## config.mk

```make
export PLATFORM = ihp-sg13g2
export DESIGN_NAME = cpu_memory
export DESIGN_NICKNAME = d
export VERILOG_FILES = /design/src/rtl/cpu_memory_pkg.sv /design/src/rtl/dmem_port.sv /design/src/rtl/cpu_memory.sv
export SDC_FILE = /design/constraint.sdc
export NUM_CORES = 1
export LEC_CHECK = 0
export BUFFER_PORTS_ARGS = -buffer_cell sg13g2_buf_2
export CAP_MARGIN = 0
export CORE_ASPECT_RATIO = 1.75
export CORE_MARGIN = 20
export CORE_UTILIZATION = 48
export DETAILED_ROUTE_END_ITERATION = 7
export GPL_TIMING_DRIVEN = 0
export MAX_ROUTING_LAYER = Metal4
export PLACE_DENSITY_LB_ADDON = 0.2
export SLEW_MARGIN = 20
export SYNTH_ARGS = -nofsm -noshare
export SYNTH_HDL_FRONTEND = slang
export SYNTH_HIERARCHICAL = 1
export SYNTH_SLANG_ARGS = --single-unit
```

## constraint.sdc

```tcl
create_clock -name clk -period 2.27 [get_ports clk]
set_clock_uncertainty 0.05 [all_clocks]
set_input_delay 0.227 -clock clk [delete_from_list [all_inputs] [get_ports clk]]
set_output_delay 0.227 -clock clk [all_outputs]
set_load 0.01 [all_outputs]
```

## src/rtl/cpu_memory_pkg.sv

```systemverilog
// Shared types and constants for the MEM stage.
package cpu_memory_pkg;

  localparam logic [1:0] WB_ALU = 2'd0;
  localparam logic [1:0] WB_MEM = 2'd1;
  localparam logic [1:0] WB_PC4 = 2'd2;

  typedef enum logic [1:0] {
    MEM_IDLE = 2'd0,
    MEM_REQ  = 2'd1,
    MEM_RESP = 2'd2
  } mem_state_e;

  typedef struct packed {
    logic [4:0]  rd;
    logic        reg_write;
    logic [31:0] alu;
    logic [31:0] mem_data;
    logic [1:0]  wb_mux;
  } mem_wb_t;

  function automatic logic misaligned(input logic [31:0] addr);
    return addr[1:0] != 2'b00;
  endfunction

endpackage

```

## src/rtl/dmem_port.sv

```systemverilog
// Data-memory bus handshake: request/response FSM with load timeout.
module dmem_port
  import cpu_memory_pkg::*;
#(
  parameter int TIMEOUT = 16
) (
  input  logic clk,
  input  logic rst,
  input  logic access,
  input  logic is_store,
  input  logic dmem_ready,
  input  logic dmem_rvalid,
  output logic dmem_req,
  output logic stall,
  output logic done,
  output logic rdata_valid,
  output logic err
);

  localparam logic [31:0] TO = 32'(TIMEOUT);

  mem_state_e  state_q, state_d;
  logic [31:0] cnt_q, cnt_d;

  always_ff @(posedge clk or posedge rst) begin
    if (rst) begin
      state_q <= MEM_IDLE;
      cnt_q   <= '0;
    end else begin
      state_q <= state_d;
      cnt_q   <= cnt_d;
    end
  end

  always_comb begin
    state_d     = state_q;
    cnt_d       = cnt_q;
    dmem_req    = 1'b0;
    stall       = 1'b0;
    done        = 1'b0;
    rdata_valid = 1'b0;
    err         = 1'b0;
    unique case (state_q)
      MEM_IDLE, MEM_REQ: begin
        if (access) begin
          dmem_req = 1'b1;
          if (dmem_ready) begin
            if (is_store) begin
              done    = 1'b1;
              state_d = MEM_IDLE;
            end else if (dmem_rvalid) begin
              done        = 1'b1;
              rdata_valid = 1'b1;
              state_d     = MEM_IDLE;
            end else begin
              stall   = 1'b1;
              cnt_d   = 32'd1;
              state_d = MEM_RESP;
            end
          end else begin
            stall   = 1'b1;
            state_d = MEM_REQ;
          end
        end else begin
          state_d = MEM_IDLE;
        end
      end
      MEM_RESP: begin
        stall = 1'b1;
        if (dmem_rvalid) begin
          stall       = 1'b0;
          done        = 1'b1;
          rdata_valid = 1'b1;
          cnt_d       = '0;
          state_d     = MEM_IDLE;
        end else if (TIMEOUT != 0 && cnt_q == TO) begin
          stall   = 1'b0;
          err     = 1'b1;
          cnt_d   = '0;
          state_d = MEM_IDLE;
        end else begin
          cnt_d = cnt_q + 32'd1;
        end
      end
      default: begin
        cnt_d   = '0;
        state_d = MEM_IDLE;
      end
    endcase
    // Reset drops the bus and releases the pipeline at once.
    if (rst) begin
      dmem_req    = 1'b0;
      stall       = 1'b0;
      done        = 1'b0;
      rdata_valid = 1'b0;
      err         = 1'b0;
    end
  end

endmodule

```

## src/rtl/cpu_memory.sv

```systemverilog
// MEM stage: bus access via dmem_port, forwarding path, MEM/WB register.
module cpu_memory
  import cpu_memory_pkg::*;
#(
  parameter int TIMEOUT = 16
) (
  input  logic        clk,
  input  logic        rst,
  input  logic [31:0] alu_result,
  input  logic [31:0] rs2_data,
  input  logic [4:0]  rd_addr,
  input  logic        reg_write,
  input  logic        mem_write,
  input  logic [1:0]  wb_mux,
  output logic [31:0] forward_mem,
  output logic        stall,
  output logic        dmem_req,
  output logic        dmem_we,
  output logic [31:0] dmem_addr,
  output logic [31:0] dmem_wdata,
  input  logic        dmem_ready,
  input  logic        dmem_rvalid,
  input  logic [31:0] dmem_rdata,
  output logic [4:0]  rd_addr_out,
  output logic        reg_write_out,
  output logic [31:0] wb_alu_out,
  output logic [31:0] wb_mem_data,
  output logic [1:0]  wb_mux_out,
  output logic        mem_err
);

  logic    is_load, is_store, access, mis;
  logic    done, rdata_valid, err;
  mem_wb_t wb_q, wb_d;
  logic    mem_err_q, mem_err_d;

  assign is_load  = (wb_mux == WB_MEM) && !mem_write;
  assign is_store = mem_write;
  assign access   = is_load || is_store;
  assign mis      = access && misaligned(alu_result);

  assign forward_mem = alu_result;
  assign dmem_we     = is_store;
  assign dmem_addr   = alu_result;
  assign dmem_wdata  = rs2_data;

  dmem_port #(
    .TIMEOUT(TIMEOUT)
  ) u_port (
    .clk        (clk),
    .rst        (rst),
    .access     (access && !mis),
    .is_store   (is_store),
    .dmem_ready (dmem_ready),
    .dmem_rvalid(dmem_rvalid),
    .dmem_req   (dmem_req),
    .stall      (stall),
    .done       (done),
    .rdata_valid(rdata_valid),
    .err        (err)
  );

  always_comb begin
    wb_d      = wb_q;
    mem_err_d = 1'b0;
    if (stall) begin
      wb_d.reg_write = 1'b0;
    end else begin
      wb_d.rd        = rd_addr;
      wb_d.reg_write = reg_write && !mis && !err;
      wb_d.alu       = alu_result;
      wb_d.wb_mux    = wb_mux;
      if (done && rdata_valid) begin
        wb_d.mem_data = dmem_rdata;
      end
      mem_err_d = mis || err;
    end
  end

  always_ff @(posedge clk or posedge rst) begin
    if (rst) begin
      wb_q      <= '0;
      mem_err_q <= 1'b0;
    end else begin
      wb_q      <= wb_d;
      mem_err_q <= mem_err_d;
    end
  end

  assign rd_addr_out   = wb_q.rd;
  assign reg_write_out = wb_q.reg_write;
  assign wb_alu_out    = wb_q.alu;
  assign wb_mem_data   = wb_q.mem_data;
  assign wb_mux_out    = wb_q.wb_mux;
  assign mem_err       = mem_err_q;

endmodule

```

==> run_results.csv, run 1 <==
group,metric,value,unit
synth,yosysMostFrequentCell,"dfrbpq_1",
placed_design,gp_congestion,0.884,
timing,drv_fanout,1,
timing,tightestPinTransition,0.405,ns
synth,ys_types,29,
route,wire_per_inst,32.4,um
setup_path,cp_cell_sequence,"nor4_1 > nand4_1 > nor4_2 > nand2b_1 > a21oi_1 > buf_4 > nand3b_1 > buf_4 > buf_8 > buf_1 > mux2_1",
floorplan,nWellTaps,0,
timing,setup_tns,0,ns
setup_path,crit_family,"simple AND/OR/NAND/NOR gates",
synth,synthesis.area,0.00949,mm2
cells_and_area,fin_util,0.664,
synth,synth_top_area_share,0.552,
grt,grt_pass1_vias,4802,
setup_path,r2r_slack,0.17,ns
grt,overflow,0,
power_and_ir_drop,powerDensity,368,mW/mm2
floorplan,dieHeight,226,um
setup_path,cp_common_cell,"buf_4",
grt,grt_max_degree,17,
cells_and_area,fin_nets,918,
route,drc_errors,0,
grt,grt_usage,0.149,
cts,cts_setup_buffers,0,
outcome,outcome,"complete, but fails checks",
cts,htreeDepth,4,
timing,hold_viol_final,0,
setup_path,crit_fanout,8,
power_and_ir_drop,ir_worst_vdd,0.00353,V
setup_path,crit_type,"reg -> reg",
synth,synth-seq-area-share,0.552,
grt,grt_pass1_wl,38.4,mm
route,detail-route-antenna-nets,0,
setup_path,arrival,2.23,ns
cells_and_area,regArea,0.00524,mm2
synth,synth_cells,508,
floorplan,die_x,146,um
setup_path,end_kind,"flip-flop",
cells_and_area,antenna_cells,0,
grt,grt.busiest_layer,"Metal2",
flow_run,max_cap_viol_count,0,
grt,metal2_usage,0.286,
grt,use_metal4,0.00625,
floorplan,coreArea,0.0192,mm2
setup_path,required,2.40,ns
route,drtIter0Drc,244,
cts,clock-root-buffer,"buf_8",
floorplan,die-area,0.0331,mm2
synth,synth_area_leaders,"dfrbpq_1, mux2_1, buf_1",
timing,slew_viol_final,0,
cts,clkLatencyLatePin,0.30,ns
setup_path,crit_slowest_cell,"nand4_1",
cells_and_area,layout-drive-gt1-share,0.349,
cts,cts_inserted_buffers,17,
placed_design,numPortBuffers,248,
synth,synth_top_cell_by_area,"dfrbpq_1",
floorplan,start_util,0.493,
setup_path,cp_num_buf_inv,4,
route,routed_wl,26.3,mm
cts,cts_tree,"done",
timing,fin_crit_sh,0.924,
grt,antenna_found_initial,0,
cells_and_area,fill_cells,962,
placed_design,dp_hpwl,22.2,mm
route,via_per_inst,5.85,
timing,finalSetupViolCount,0,
route,vias,4748,
cts,cts.sinks,107,
grt,metal3_usage,0.152,
cells_and_area,areaGrowthSynthToFinish,34.7,%
synth,synth_seq_cells,107,
synth,synth_nets,617,
route,firstDrtPassIters,4,
outcome,violations,"fanout limit",
floorplan,num_rows,48,
cts,clk_pin_slew_worst_paths,0.03,ns
synth,synth_common_cells,"dfrbpq_1, buf_1, mux2_1",
floorplan,io_pins,281,
setup_path,slowest_delay,0.25,ns
cts,clockBufferDepth,2,
cells_and_area,multi_input_area,0.00325,mm2
power_and_ir_drop,totalPowerFinal,4710,uW
worst_hold_path,hp-class,"in -> reg",
timing,fin_crit,2.10,ns
timing,fmax,0.477,GHz
timing,relSlewSlack,0.839,
synth,synth_ff_type,"dfrbpq_1",
setup_path,startpoint_type,"flip-flop",
synth,synth.avg_cell_area,18.7,um2
power_and_ir_drop,p_leak,0.495,uW
synth,ys_warn_count,4,
## final cells by class
cell class                 instances  share of cell area
timing repair buffer             282               0.196
sequential                       107               0.410
multi-input combinational        271               0.254
clock inverter                     5             0.00213
buffer                           116              0.0734
inverter                          14             0.00596
clock buffer                      17              0.0586
## per-stage QoR
step	std cells	setup WS, ns	hold WS, ns	area, um2
2_1_floorplan	508	0.514	0.233	9490
3_3_place_gp	756	0.0147	0.248	11700
3_5_place_dp	790	0.0604	0.259	12000
4_1_cts	812	0.0416	0.0232	12800
5_1_grt	812	-0.000542	0.0192	12800
6_report	812	0.174	0.0373	12800
## worst paths after layout
check | start | to | cells past startpoint
min in group asynchronous | rst | u_port/cnt_q[8]$_DFFE_PP0P_ | 3
min reg2reg | wb_alu_out[24]$_DFFE_PP0N_ | wb_alu_out[24]$_DFFE_PP0N_ | 1
max reg2reg | u_port/cnt_q[10]$_DFFE_PP0P_ | wb_mem_data[13]$_DFFE_PP0P_ | 11
max in group asynchronous | rst | wb_alu_out[23]$_DFFE_PP0N_ | 5
min | dmem_ready | u_port/state_q[0]$_DFFE_PP0P_ | 2
max | u_port/cnt_q[10]$_DFFE_PP0P_ | wb_mem_data[13]$_DFFE_PP0P_ | 11
## layout by cell type, fill, tap and decap left out
cell      synthesis  layout
a21o_1            7       7
a21oi_1          20      20
a22oi_1           1       1
and2_1            7       7
and3_1            5       5
and4_1            1       1
buf_1           104     136
buf_16            0      16
buf_2             5     255
buf_4             3       3
buf_8             4       5
dfrbpq_1        107     107
inv_1            14      19
mux2_1           74      74
nand2_1          25      25
nand2b_1         10      10
nand3_1          17      17
nand3b_1          8       8
nand4_1          15      15
nor2_1           12      11
nor2_2            0       1
nor2b_1           3       3
nor3_1            8       8
nor4_1           12      11
nor4_2            1       2
o21ai_1          37      37
or2_1             2       2
or3_1             3       3
or4_1             1       1
or4_2             1       1
xnor2_1           1       1
## sequential cells by signal (all words and copies together), names as in the netlist
register        count
wb_mem_data        32
reg_write_out       1
mem_err             1
wb_mux_out          2
u_port/cnt_q       32
u_port/state_q      2
wb_alu_out         32
rd_addr_out         5
## where the power goes
part	switching [uW]	internal [uW]
sequential	42.7	2650
combinational	213	213
clock	532	1060
## metal layers
layer	routed length [um]	vias up	part of all wire
Metal1	-	2371	-
Metal2	14000	2228	0.53
Metal3	11200	149	0.42
Metal4	1140	0	0.043
Metal5	0	-	0
## kinds of logic (layout without fill, tap and decap cells)
logic type             Yosys count  in the layout  share of synthesized area
multiplexers                    74             74                      0.141
XOR/XNOR                         1              1                    0.00153
AO/OA/AOI/OAI                   65             65                     0.0650
AND/OR/NAND/NOR                131            131                      0.133
flip-flops                     107            107                      0.552
buffers and inverters          130            434                      0.107
## timing repair
action	4_1_cts	5_1_grt
setup endpoints to repair	0	48
gates resized for setup	0	4
hold buffers	0	0
(Power assumes the default switching activity.)
==> inputs of run 2 (changes only) <==
- PLACE_DENSITY: unset -> 0.82
- PLACE_DENSITY_LB_ADDON: 0.2 -> unset
- REMOVE_ABC_BUFFERS: unset -> 1
==> run 2 against run 1 <==
Against the previous run:
- critical path type unchanged
- setup slack worse by 0.10 ns
- largest cell class unchanged
- die area is the same
- the flow still finishes with violations (fanout limit)
- critical path depth is 2 higher
==> run_results.csv, run 2 (synthesis results as in run 1) <==
group,metric,value,unit
setup_path,rr_startpoint,"u_port/cnt_q[15]$_DFFE_PP0P_",
cts,clock-root-buffer,"buf_8",
placed_design,gp_congestion,0.797,
cells_and_area,multi_input_area,0.00330,mm2
grt,grt_pass1_vias,4378,
setup_path,required,2.40,ns
power_and_ir_drop,p_leak,0.567,uW
worst_hold_path,worst_hold_path.endpoint,"u_port/state_q[0]$_DFFE_PP0P_",
worst_hold_path,hold_path_depth,2,
route,vias,4505,
cts,cts.sinks,107,
grt,grt_usage,0.140,
cells_and_area,fin_nets,784,
timing,relSlewSlack,0.817,
cells_and_area,layout.cells.most_common,"buf_2",
outcome,violations,"fanout limit",
timing,slew_viol_final,0,
setup_path,r2r-end,"wb_mem_data[3]$_DFFE_PP0P_",
cells_and_area,layout-drive-gt1-share,0.378,
cells_and_area,areaGrowthSynthToFinish,24.1,%
route,routed_wl,25.3,mm
setup_path,end_kind,"flip-flop",
flow_run,max_cap_viol_count,0,
worst_hold_path,hp-class,"in -> reg",
route,wire_per_inst,37.3,um
cells_and_area,antenna_cells,0,
route,drtIter0Drc,261,
floorplan,dieHeight,226,um
route,firstDrtPassIters,5,
floorplan,die-area,0.0331,mm2
grt,grt_pass1_wl,36.7,mm
floorplan,num_rows,48,
cts,clkLatencyLatePin,0.30,ns
timing,fmax,0.455,GHz
cts,htreeDepth,4,
floorplan,coreArea,0.0192,mm2
power_and_ir_drop,ir_worst_vdd,0.00328,V
worst_hold_path,min_from,"dmem_ready",
grt,antenna_found_initial,0,
timing,finalSetupViolCount,0,
setup_path,crit_fanout,8,
timing,fin_crit_sh,0.969,
cells_and_area,regArea,0.00525,mm2
placed_design,numPortBuffers,216,
grt,overflow,0,
timing,fin_crit,2.20,ns
cells_and_area,mostFrequentLayoutCells,"buf_2, dfrbpq_1, mux2_1",
floorplan,die_x,146,um
cts,cts_inserted_buffers,17,
timing,tightestPinTransition,0.460,ns
setup_path,crit_type,"reg -> reg",
floorplan,nWellTaps,0,
timing,setup_tns,0,ns
timing,holdWs,0.0308,ns
route,drc_errors,0,
floorplan,io_pins,281,
cts,clockBufferDepth,2,
cts,cts_tree,"done",
placed_design,dp_hpwl,19.7,mm
setup_path,startpoint_type,"flip-flop",
setup_path,arrival,2.32,ns
grt,grt_max_degree,17,
cells_and_area,fill_cells,906,
route,via_per_inst,6.64,
setup_path,reg2reg_depth,13,
power_and_ir_drop,powerDensity,395,mW/mm2
setup_path,r2r_slack,0.07,ns
outcome,outcome,"complete, but fails checks",
timing,hold_viol_final,0,
cts,clk_pin_slew_worst_paths,0.03,ns
route,detail-route-antenna-nets,0,
floorplan,start_util,0.493,
timing,drv_fanout,1,
-- run 2: changes by cell type in the layout (fill, tap and decap cells not counted), sizes merged --
cell,delta
buf,-134
-- run 2: worst max-delay path, stage by stage (launching register included) --
cell and delay [ns]:
dfrbpq_2 0.20, nor4_2 0.18, nand4_1 0.23, nor4_2 0.25, nand2b_2 0.16, a21oi_2 0.07
buf_4 0.11, buf_4 0.11, buf_4 0.11, nand3b_1 0.13, buf_4 0.12, buf_4 0.12
buf_8 0.10, mux2_1 0.14
-- run 2: report_power, final --
| part | internal [uW] | total (uW) | switching (uW) |
|---|---|---|---|
| registers | 2650 | 2690 | 45.7 |
| clock network | 1060 | 1600 | 541 |
| logic | 167 | 353 | 187 |
-- run 2: how the worst max path moves through the flow --
| stage | from | to | slack (ns) |
|---|---|---|---|
| 2_1_floorplan | u_port/state_q[1]$_DFFE_PP0P_ | wb_mem_data[0]$_DFFE_PP0P_ | -1.20 |
| 6_report | u_port/cnt_q[15]$_DFFE_PP0P_ | wb_mem_data[3]$_DFFE_PP0P_ | 0.07 |
| 3_3_place_gp | dmem_rvalid | wb_mem_data[8]$_DFFE_PP0P_ | -2.26 |
| 5_1_grt | u_port/cnt_q[15]$_DFFE_PP0P_ | wb_mem_data[21]$_DFFE_PP0P_ | -0.04 |
| 3_5_place_dp | u_port/state_q[1]$_DFFE_PP0P_ | wb_mem_data[18]$_DFFE_PP0P_ | -0.88 |
| 4_1_cts | u_port/state_q[1]$_DFFE_PP0P_ | wb_mem_data[3]$_DFFE_PP0P_ | 0.03 |
-- run 2: per-layer routing --
| metal | vias to the layer above | wire, um | global-route usage | share of wire |
|---|---|---|---|---|
| Metal4 | 0 | 983 | 0.00195 | 0.039 |
| Metal1 | 2103 | - | - | - |
| Metal5 | - | 0 | - | 0 |
| Metal3 | 181 | 11900 | 0.161 | 0.47 |
| Metal2 | 2221 | 12400 | 0.250 | 0.49 |
-- run 2: stage by stage --
step,cells,utilization,area [um2],power [uW],setup slack [ns]
6_report,678,0.612,11800,4650,0.0702
5_1_grt,678,0.612,11800,4760,-0.0365
4_1_cts,676,0.608,11700,4650,0.0275
3_5_place_dp,652,0.563,10800,3050,-0.881
3_3_place_gp,608,0.546,10500,3040,-2.26
2_1_floorplan,392,-,8550,2830,-1.20
-- run 2: final cells by class --
cell class | count | area share
multi-input combinational | 271 | 0.280
inverter | 14 | 0.00647
sequential | 107 | 0.446
clock buffer | 17 | 0.0636
clock inverter | 5 | 0.00231
timing repair buffer | 264 | 0.201
-- run 2: timing repair --
item,CTS,global route
resized for setup,16,13
pin swaps,3,3
setup endpoints to repair,45,24
hold buffers,0,0
setup buffers,2,2
==> inputs of run 3 (changes only) <==
==> constraint.sdc (replaced) <==
create_clock -name clk -period 2.27 [get_ports clk]
set_clock_uncertainty 0.05 [all_clocks]
set_input_delay 0.454 -clock clk [delete_from_list [all_inputs] [get_ports clk]]
set_output_delay 0.454 -clock clk [all_outputs]
set_load 0.01 [all_outputs]
==> run 3 against run 2 <==
Against the previous run:
- the run still ends with fanout limit unresolved
- flip-flop and latch count stayed put
- routed wire length about the same
- critical path type is now reg -> out
- largest cell class unchanged
- combinational power barely moved
- clock-buffer cell count stayed put
- largest power group unchanged
- first-iteration DRC count grew 13%
==> run_results.csv, run 3 (synthesis results as in run 1) <==
group,metric,value,unit
power_and_ir_drop,p_int,3880,uW
setup_path,crit_type,"reg -> out",
timing,finalSetupViolCount,0,
route,drc_errors,0,
cts,cts_inserted_buffers,17,
setup_path,end_kind,"primary output",
floorplan,num_rows,48,
power_and_ir_drop,swShare,0.166,
cells_and_area,fill_cells,905,
cells_and_area,mostFrequentLayoutCells,"buf_2, dfrbpq_1, mux2_1",
power_and_ir_drop,powerDensity,394,mW/mm2
route,vias,4492,
floorplan,die_x,146,um
grt,overflow,0,
setup_path,startpoint_type,"flip-flop",
timing,drv_fanout,1,
power_and_ir_drop,switching_power,770,uW
route,wire_per_inst,37.2,um
flow_run,max_cap_viol_count,0,
power_and_ir_drop,p_leak,0.567,uW
route,wl_metal4,998,um
setup_path,crit_fanout,8,
timing,tightestPinTransition,0.464,ns
route,via_per_inst,6.63,
cts,cts.sinks,107,
route,detail-route-antenna-nets,0,
route,firstDrtPassIters,6,
floorplan,dieHeight,226,um
cts,clockBufferDepth,2,
timing,fmax,0.446,GHz
cells_and_area,areaGrowthSynthToFinish,24.3,%
cells_and_area,fin_nets,784,
cts,clock-root-buffer,"buf_8",
power_and_ir_drop,power_frac_comb,0.076,
cells_and_area,antenna_cells,0,
route,drtIter0Drc,296,
setup_path,slowest_delay,0.26,ns
route,routed_wl,25.3,mm
cts,clkLatencyLatePin,0.30,ns
floorplan,io_pins,281,
cells_and_area,layout.cells.most_common,"buf_2",
placed_design,numPortBuffers,216,
timing,relSlewSlack,0.815,
cells_and_area,regArea,0.00525,mm2
cells_and_area,multi_input_area,0.00330,mm2
placed_design,gp_congestion,0.797,
setup_path,required,1.77,ns
timing,fin_crit,2.24,ns
power_and_ir_drop,totalPowerFinal,4650,uW
setup_path,arrival,1.74,ns
cts,cts_tree,"done",
worst_hold_path,hp-class,"in -> reg",
power_and_ir_drop,ir_worst_vdd,0.00327,V
floorplan,nWellTaps,0,
outcome,outcome,"complete, but fails checks",
power_and_ir_drop,power_frac_seq,0.580,
grt,grt_pass1_wl,36.7,mm
cts,clk_pin_slew_worst_paths,0.03,ns
outcome,violations,"fanout limit",
grt,antenna_found_initial,0,
floorplan,coreArea,0.0192,mm2
grt,grt_max_degree,17,
route,drt-metal2-wl,12.4,mm
setup_path,crit_slowest_cell,"nor4_2",
placed_design,dp_hpwl,19.7,mm
timing,slew_viol_final,0,
timing,setup_tns,0,ns
power_and_ir_drop,pwr-share-clk,0.344,
floorplan,die-area,0.0331,mm2
timing,fin_crit_sh,0.988,
timing,hold_viol_final,0,
grt,grt_pass1_vias,4378,
setup_path,cp_cell_sequence,"nor4_2 > nand4_1 > nor4_2 > nand2b_2 > a21oi_2 > buf_2 > buf_8 > buf_2",
cts,htreeDepth,4,
floorplan,start_util,0.493,
grt,grt_usage,0.140,
route,wl_metal3,11.9,mm
cells_and_area,layout-drive-gt1-share,0.381,
run 3: cell types whose count changed in the layout (fill, tap and decap cells not counted):
cell,previous run,this run
buf_2,218,219
buf_1,39,37
buf_8,2,3
run 3: metrics by stage:
step,util,setup slack [ns],instances,instance area (um2),hold WS [ns]
after global routing,0.613,-0.0384,678,11800,0.238
after global placement,0.546,-2.49,608,10500,0.254
final,0.613,0.0281,678,11800,0.259
after detailed placement,0.563,-1.09,652,10800,0.260
after floorplan,-,-1.35,392,8550,0.235
after CTS,0.608,0.0275,676,11700,0.240
run 3: what timing repair did:
| item | 4_1_cts | 5_1_grt |
|---|---|---|
| resized for setup | 17 | 16 |
| hold buffers | 0 | 0 |
| pin swaps | 3 | 3 |
| setup buffers | 2 | 2 |
| setup endpoints to repair | 46 | 25 |
run 3: path summary, 6_finish.rpt:
kind,start,endpoint,slack (ns),depth (start not counted)
setup / recovery,u_port/cnt_q[15]$_DFFE_PP0P_,stall,0.03,8
hold / removal,dmem_ready,u_port/state_q[0]$_DFFE_PP0P_,0.26,2
setup reg to reg,u_port/cnt_q[15]$_DFFE_PP0P_,wb_mem_data[3]$_DFFE_PP0P_,0.04,13
hold reg to reg,wb_alu_out[10]$_DFFE_PP0N_,wb_alu_out[10]$_DFFE_PP0N_,0.27,1
max in group asynchronous,rst,wb_mem_data[30]$_DFFE_PP0P_,0.90,6
min in group asynchronous,rst,wb_alu_out[24]$_DFFE_PP0N_,0.52,3
run 3: routing by layer:
metal,vias to the layer above,share of wire,GRT usage
Metal5,-,0,-
Metal4,0,0.040,0.00195
Metal3,181,0.47,0.161
Metal2,2208,0.49,0.250
Metal1,2103,-,-
run 3: final cells by class:
cell class | instances | area share
inverter | 14 | 0.00646
multi-input combinational | 271 | 0.280
timing repair buffer | 264 | 0.203
sequential | 107 | 0.445
clock inverter | 5 | 0.00231
clock buffer | 17 | 0.0635
run 3: power groups by stage:
stage	Sequential, uW	Combinational [uW]	Clock [uW]
global placement	2720	318	0
floorplan	2720	109	0
CTS	2690	348	1620
finish	2690	355	1600
detailed placement	2710	339	0
global route	2700	382	1680
run 3: worst max-delay path, delay by kind of cell, from the launching register on:
family,cells,cell delay [ns]
AOI/OAI and AO/OA,1,0.07
buffers and inverters,3,0.31
DFF,1,0.21
and+or+nand+nor,4,0.84
